[src/rtl/cp0_access_unit.sv]
// Serialises MFC0/MTC0 traffic: holds one CP0 op until it is the oldest ROB entry,
// performs a single CP0 port access, then returns the result on a valid/ready bus.
module cp0_access_unit #(
  parameter int ROB_ID_W = 5
) (
  input  logic                clk,
  input  logic                rst,
  input  logic                flush,
  input  logic                issue_valid,
  output logic                issue_ready,
  input  logic [ROB_ID_W-1:0] issue_rob_id,
  input  logic                issue_read,
  input  logic                issue_write,
  input  logic [7:0]          issue_addr,
  input  logic [31:0]         issue_wdata,
  input  logic                rob_head_valid,
  input  logic [ROB_ID_W-1:0] rob_head_id,
  output logic                cp0_re,
  output logic                cp0_we,
  output logic [7:0]          cp0_addr,
  output logic [31:0]         cp0_wdata,
  input  logic [31:0]         cp0_rdata,
  output logic                result_valid,
  input  logic                result_ready,
  output logic [ROB_ID_W-1:0] result_rob_id,
  output logic [31:0]         result_data,
  output logic                busy
);

  typedef enum logic [1:0] {IDLE, WAIT_HEAD, ACCESS, DONE} state_t;

  state_t              state;
  state_t              next_state;
  logic [ROB_ID_W-1:0] held_rob_id;
  logic                held_read;
  logic                held_write;
  logic [7:0]          held_addr;
  logic [31:0]         held_wdata;
  logic                head_match;

  assign head_match = rob_head_valid && (rob_head_id == held_rob_id);

  always_ff @(posedge clk) begin
    if (!rst) state <= IDLE;
    else      state <= next_state;
  end

  // Flush wins over a head match or result_ready; an ACCESS already at the head
  // still strobes but is not reported.
  always_comb begin
    next_state = state;
    unique case (state)
      IDLE: begin
        if (issue_valid && !flush) next_state = WAIT_HEAD;
      end
      WAIT_HEAD: begin
        if (flush)                          next_state = IDLE;
        else if (head_match)                next_state = (held_read || held_write) ? ACCESS : DONE;
      end
      ACCESS: begin
        next_state = flush ? IDLE : DONE;
      end
      DONE: begin
        if (flush || result_ready) next_state = IDLE;
      end
      default: next_state = IDLE;
    endcase
  end

  always_ff @(posedge clk) begin
    if (!rst) begin
      held_rob_id   <= '0;
      held_read     <= 1'b0;
      held_write    <= 1'b0;
      held_addr     <= '0;
      held_wdata    <= '0;
      result_rob_id <= '0;
      result_data   <= '0;
    end else begin
      if (state == IDLE && issue_valid && issue_ready) begin
        held_rob_id <= issue_rob_id;
        held_read   <= issue_read && !issue_write;
        held_write  <= issue_write;
        held_addr   <= issue_addr;
        held_wdata  <= issue_wdata;
      end
      if (state == WAIT_HEAD && !flush && head_match && !held_read && !held_write) begin
        result_rob_id <= held_rob_id;
        result_data   <= '0;
      end
      if (state == ACCESS && !flush) begin
        result_rob_id <= held_rob_id;
        result_data   <= held_read ? cp0_rdata : 32'd0;
      end
    end
  end

  always_comb begin
    issue_ready  = (state == IDLE) && !flush;
    busy         = (state != IDLE);
    result_valid = (state == DONE);
    cp0_re       = 1'b0;
    cp0_we       = 1'b0;
    cp0_addr     = '0;
    cp0_wdata    = '0;
    if (state == ACCESS) begin
      cp0_re    = held_read;
      cp0_we    = held_write;
      cp0_addr  = held_addr;
      cp0_wdata = held_write ? held_wdata : 32'd0;
    end
  end

endmodule

[config.mk]
export PLATFORM = ihp-sg13g2
export DESIGN_NAME = cp0_access_unit
export DESIGN_NICKNAME = d
export VERILOG_FILES = /design/src/rtl/cp0_access_unit.sv
export SDC_FILE = /design/constraint.sdc
export NUM_CORES = 1
export LEC_CHECK = 0
export ABC_CLOCK_PERIOD_IN_PS = 1370
export BUFFER_PORTS_ARGS = -buffer_cell sg13g2_buf_2
export CORE_MARGIN = 20
export CORE_UTILIZATION = 50
export DETAILED_ROUTE_END_ITERATION = 10
export PLACE_DENSITY_LB_ADDON = 0.25
export SYNTH_ARGS = -nofsm -noshare
export SYNTH_HDL_FRONTEND = slang
export SYNTH_SLANG_ARGS = --single-unit
[constraint.sdc]
create_clock -name clk -period 1.37 [get_ports clk]
set_clock_uncertainty 0.2 [all_clocks]
set_input_delay 0.274 -clock clk [delete_from_list [all_inputs] [get_ports clk]]
set_output_delay 0.274 -clock clk [all_outputs]
set_load 0.005 [all_outputs]
==> results of run 1 <==
[cell usage in the layout, fill, tap and decap left out]
| cell | count |
|---|---|
| xnor2_1 | 1 |
| buf_8 | 45 |
| inv_1 | 14 |
| dfrbpq_1 | 84 |
| and2_1 | 88 |
| a21oi_2 | 13 |
| a22oi_1 | 1 |
| nand4_1 | 2 |
| a21o_1 | 33 |
| nand3_1 | 46 |
| and4_1 | 2 |
| nand2_1 | 39 |
| tiehi | 86 |
| nor2b_2 | 1 |
| mux2_1 | 5 |
| dfrbpq_2 | 2 |
| o21ai_1 | 2 |
| buf_4 | 4 |
| or2_1 | 1 |
| dlygate4sd3_1 | 81 |
| xor2_1 | 4 |
| buf_1 | 25 |
| nor2_1 | 2 |
| nor4_2 | 1 |
| nor3_2 | 1 |
| a21oi_1 | 36 |
| nand2_2 | 11 |
| buf_2 | 183 |
| a221oi_1 | 2 |
[per-layer routing]
layer | up-vias | track usage
Metal5 | - | 0
Metal2 | 1954 | 0.307
Metal4 | 0 | 0.00262
Metal3 | 135 | 0.142
Metal1 | 2166 | -
[power by group]
group	total [mW]	switching (mW)	internal (mW)
Combinational	0.523	0.213	0.310
Sequential	3.49	0.0235	3.47
Clock	1.57	0.668	0.902
Total	5.59	0.905	4.68
[flip-flops by register name (all words and copies together) (netlist names)]
register,cells
held_wdata,32
held_write,1
held_rob_id,5
state,2
result_rob_id,5
held_read,1
result_data,32
held_addr,8
[critical path: cells and delay by family (launching register included)]
kind / cells / cell delay (ns)
buffers and inverters: 3 / 0.28
DFF: 1 / 0.19
and+or+nand+nor: 3 / 0.34
[worst min-delay path by stage]
stage | end | slack [ns] | cells past startpoint
global route | state[1]$_SDFFE_PN0P_ | 0.01 | 4
detailed placement | held_addr[7]$_SDFFE_PN0P_ | 0.09 | 2
global placement | held_wdata[14]$_SDFFE_PN0P_ | 0.08 | 2
floorplan | held_addr[0]$_SDFFE_PN0P_ | 0.08 | 2
CTS | state[1]$_SDFFE_PN0P_ | 0.005 | 4
finish | state[1]$_SDFFE_PN0P_ | 0.03 | 4
[final cells by class]
type,count,area (µm²)
fillers,481,2070
multi-input cells,291,2900
clock inverters,10,54.4
inverters,4,21.8
flip-flops and latches,86,4220
repair buffers,321,3890
tie cells,86,624
clock buffers,17,392
[cells by family after synthesis]
family                 after synthesis
AO/OA/AOI/OAI                       87
XOR/XNOR                             5
buffers and inverters               40
flip-flops                          86
multiplexers                         5
other                                1
AND/OR/NAND/NOR                    194
[timing repair]
item,4_1_cts,5_1_grt
setup buffers,5,5
pin swaps,2,12
endpoints found under the setup margin,43,117
resized for setup,17,67
hold buffers,80,1
endpoints found under the hold margin,81,1
gates cloned,0,0
==> metrics, run 1 <==
status=complete, but fails checks; violated checks=max-fanout violations, negative setup slack; end point of the critical path=cp0_wdata[14]; CP Cell Sequence=nor2b_2, and2_1, buf_8, buf_2, and2_1, buf_2; layout cell share with drive strength beyond 1=0.320; reg2reg end=result_data[8]$_SDFFE_PN0P_; top sig layer=Metal4; synth warn=1; Die Area=approximately 0.026 mm²; syn avg cell area=17.7 µm²; final antenna-violating net count=0; post-synthesis compound-gate area fraction=0.125; reg2reg start=state[1]$_SDFFE_PN0P_; register bit total from synthesis=86; Worst EP required=0.90 ns; # IOs=172; Critical Path Start Type=flip-flop; diode count=0; initial antenna violation count=0; crit path launch=state[1]$_SDFFE_PN0P_; Core Footprint=0.0142 mm²; Placement Cell Area=0.00979 mm²; FF-to-FF path depth=8; Metal2 wire length=12600 µm; Slew @ Worst Pin=approximately 0.2 ns; worst-skew pair later-pin latency=0.33 ns; Metal4 Wirelength=844 µm; ys flop type=dfrbpq_1; maximum clock path buffer count=2; maxcap violations=0; clock buffer count from CTS=17; most instantiated library cell after synthesis=and2_1; number of global-route vias before repair=approximately 4300; finished layout cell area=roughly 0.012 mm²; Synth top cells by count=88 x and2_1, 86 x dfrbpq_1, 50 x nand2_1; Total Wirelength=21600 µm; cells after synthesis=between 400 and 500; max frequency=0.621 GHz; max-fanout violation count=1; 1st-iter DRT viols=roughly 230; Metal3 WL post-DR=8120 µm; starting density of the core=0.521; Pwr Density=462 mW/mm²; PortBufs=approximately 170; critical path arrival=1.14 ns; global-route wire length before repair=31300 µm; WHS=0.0290 ns; setup slack, reg-to-reg=-0.03 ns; pre-CTS WS=-0.0250 ns; die height=162 µm; Rows=31; post-synthesis mux area share=0.0123; clock tree from TritonCTS=built; Core Util, Final=0.854; register area share after synthesis=0.570; Pleak=252 nW; Slew Viols, Final=0; Post-layout nets=897; Synth top area share=0.570; Post-Layout Cell Count=between 800 and 900; xor/xnor share of the synthesized area=0.00983; Final Cycle Share=1.18; drt via density=5.22; synthesized cell area=0.00739 mm²; Final Setup Violations=56; n_taps=0; worst hold path class=in -> reg; Reg clk slew, reported paths=about 0.030 ns; P&R area growth vs syn=63.8%; final hold violation count=0; sum of negative setup slack=-8.56 ns; Final WS setup=-0.241 ns; Setup crit end kind=output pin; first-pass iteration count of the detailed router=4; clk sink count=86; Die W=162 µm; largest family of logic cells by synthesized area=simple AND/OR/NAND/NOR gates; Slew Limit Headroom=0.918; worst hold start=flush; crit-path max FO=7; WL/cell=26.5 µm; Yosys cell types=25; total power=around 5.6 mW; Crit path largest cell delay=approximately 0.19 ns; Setup CP Type=reg -> out; Total GRT Usage=0.108; leading area contributor after synthesis=dfrbpq_1; synth top area cells=dfrbpq_1 57%, and2_1 11%, a21oi_1 6.0%; # H-tree levels=4; slowest CP cell=dfrbpq_2; gr ovfl total=0; dpl hpwl=14500 µm; Residual DRC=0; unrepaired setup endpoints after global routing=true; IR drop worst, VDD=9800 µV; GP Congestion=0.575; largest net degree at the start of global routing=17; Root Driver=buf_4; post-route minimum period=roughly 1.6 ns; simple-gate share of the synthesized area=0.231; Post-Place Cells=698; vias=4255
Power figures use the tool's default switching activity.
==> run 2, diff against run 1 <==
--- a/config.mk
+++ b/config.mk
@@ -9,8 +9,10 @@
 export BUFFER_PORTS_ARGS = -buffer_cell sg13g2_buf_2
 export CORE_MARGIN = 20
 export CORE_UTILIZATION = 50
+export CTS_BUF_LIST = sg13g2_buf_8 sg13g2_buf_16
 export DETAILED_ROUTE_END_ITERATION = 10
 export PLACE_DENSITY_LB_ADDON = 0.25
+export SLEW_MARGIN = 15
 export SYNTH_ARGS = -nofsm -noshare
 export SYNTH_HDL_FRONTEND = slang
 export SYNTH_SLANG_ARGS = --single-unit
==> run 2 against run 1 <==
  * The run still ends with max-fanout violations, negative setup slack unresolved
  * Register-to-register slack worse by 0.02 ns
  * Total power up 17%
  * Die area stayed put
  * Clock power increased by 64%
  * Critical endpoint is now cp0_wdata[2]
  * Highest routed layer unchanged
==> metrics, run 2 (same netlist as run 1, synthesis figures left out) <==
global-route wire length before repair=around 30000 µm; clk sink count=86; 1st-iter DRT viols=240; post-route minimum period=1.53 ns; starting density of the core=0.521; register area=between 0.004 and 0.005 mm²; Slew @ Worst Pin=0.195 ns; Final Cycle Share=1.12; gr ovfl total=0; diode count=0; most frequent cells in the layout=187 x buf_2, 88 x and2_1, 86 x tiehi; first-pass iteration count of the detailed router=4; crit-path max FO=8; vias=4152; Post-layout nets=a little under 900; Reg power frac=0.534; Setup crit end kind=output pin; Largest regs=held_wdata: 32 flops, result_data: 32 flops, held_addr: 8 flops; Final Setup Violations=45; Core Util, Final=0.858; Pwr Density=539 mW/mm²; combinational share of power=0.073; Die W=about 160 µm; critical path arrival=1.05 ns; Placement Cell Area=0.00979 mm²; Fillers=approximately 460; FF-to-FF path depth=9; PortBufs=171; P&R area growth vs syn=64.7%; IR drop worst, VDD=6410 µV; Final WS setup=-0.159 ns; reg2reg start=state[1]$_SDFFE_PN0P_; max frequency=0.654 GHz; maximum clock path buffer count=2; reg2reg end=held_wdata[29]$_SDFFE_PN0P_; die height=162 µm; clock power share=0.393; largest net degree at the start of global routing=17; n_taps=0; initial antenna violation count=0; dpl hpwl=14500 µm; final antenna-violating net count=0; switching part of the total=0.158; WHS=0.0143 ns; maxcap violations=0; WL/cell=25.7 µm; Slew Limit Headroom=0.922; clock buffer count from CTS=17; pre-CTS WS=-0.0250 ns; GP Congestion=0.575; Total GRT Usage=0.101; # IOs=between 150 and 200; Rows=31; Setup CP Type=reg -> out; Reg clk slew, reported paths=0.03 ns; final hold violation count=0; worst hold start=cp0_rdata[31]; Total Wirelength=a little over 20000 µm; Residual DRC=0; total power=~6.6 mW; total internal power=about 5.5 mW; Core Footprint=0.0142 mm²; violated checks=max-fanout violations, negative setup slack; Worst EP required=0.90 ns; Critical Path Start Type=flip-flop; commonest non-fill, non-tap cell in the layout=buf_2; Slew Viols, Final=0; Post-Layout Cell Count=~800; layout cell share with drive strength beyond 1=0.320; status=complete, but fails checks; Hold Path Depth=3; Psw=1.04 mW; sum of negative setup slack=-5.49 ns; Pleak=254 nW; clock tree from TritonCTS=built; worst hold path class=in -> reg; area taken by multi-input logic gates=0.00286 mm²; max-fanout violation count=1; Root Driver=buf_8; drt via density=5.16; worst-skew pair later-pin latency=0.29 ns; Hold EP=result_data[31]$_SDFFE_PN0P_; finished layout cell area=0.0122 mm²; setup slack, reg-to-reg=-0.05 ns; number of global-route vias before repair=about 4100; # H-tree levels=4; Post-Place Cells=698; Die Area=0.0261 mm²; unrepaired setup endpoints after global routing=true
==> run 2: final cells by class <==
cell class,instances,share of cell area
multi-input combinational,291,0.235
inverter,4,0.00179
timing repair buffer,310,0.299
sequential,86,0.347
clock buffer,17,0.0616
tie,86,0.0513
clock inverter,10,0.00447
==> run 2: worst max-delay path by stage <==
stage | end | cells past startpoint | from | slack [ns]
2_1_floorplan | cp0_wdata[22] | 5 | state[1]$_SDFFE_PN0P_ | 0.08
3_3_place_gp | result_data[11]$_SDFFE_PN0P_ | 7 | rob_head_id[1] | 0.004
3_5_place_dp | result_data[8]$_SDFFE_PN0P_ | 7 | rob_head_id[1] | -0.03
4_1_cts | cp0_wdata[12] | 6 | state[1]$_SDFFE_PN0P_ | -0.17
5_1_grt | cp0_wdata[0] | 6 | state[1]$_SDFFE_PN0P_ | -0.22
6_report | cp0_wdata[2] | 6 | state[1]$_SDFFE_PN0P_ | -0.16
==> run 2: critical path: stages, from the launching register on <==
cell and delay [ns]:
dfrbpq_2 0.18, nor2b_2 0.11, and2_1 0.11, buf_8 0.10, buf_16 0.08, and2_1 0.09, buf_2 0.09
==> run 2: layer usage <==
layer   wire (µm)  track usage  part of all wire
Metal4        839      0.00349             0.041
Metal3       7870        0.139              0.38
Metal5          0            0                 0
Metal2      11900        0.281              0.58
==> run 2: repair_timing <==
item	4_1_cts	5_1_grt
setup endpoints to repair	43	105
hold endpoints to repair	62	2
pin swaps	2	18
hold buffers	62	2
gates resized for setup	13	61
setup buffers	3	12
==> run 2: power groups by stage <==
stage / logic (mW) / registers, mW / clock network [mW]
global route: 0.517 / 3.50 / 2.69
finish: 0.479 / 3.50 / 2.58
global placement: 0.277 / 3.53 / 0
detailed placement: 0.285 / 3.53 / 0
CTS: 0.399 / 3.50 / 2.60
floorplan: 0.151 / 3.52 / 0
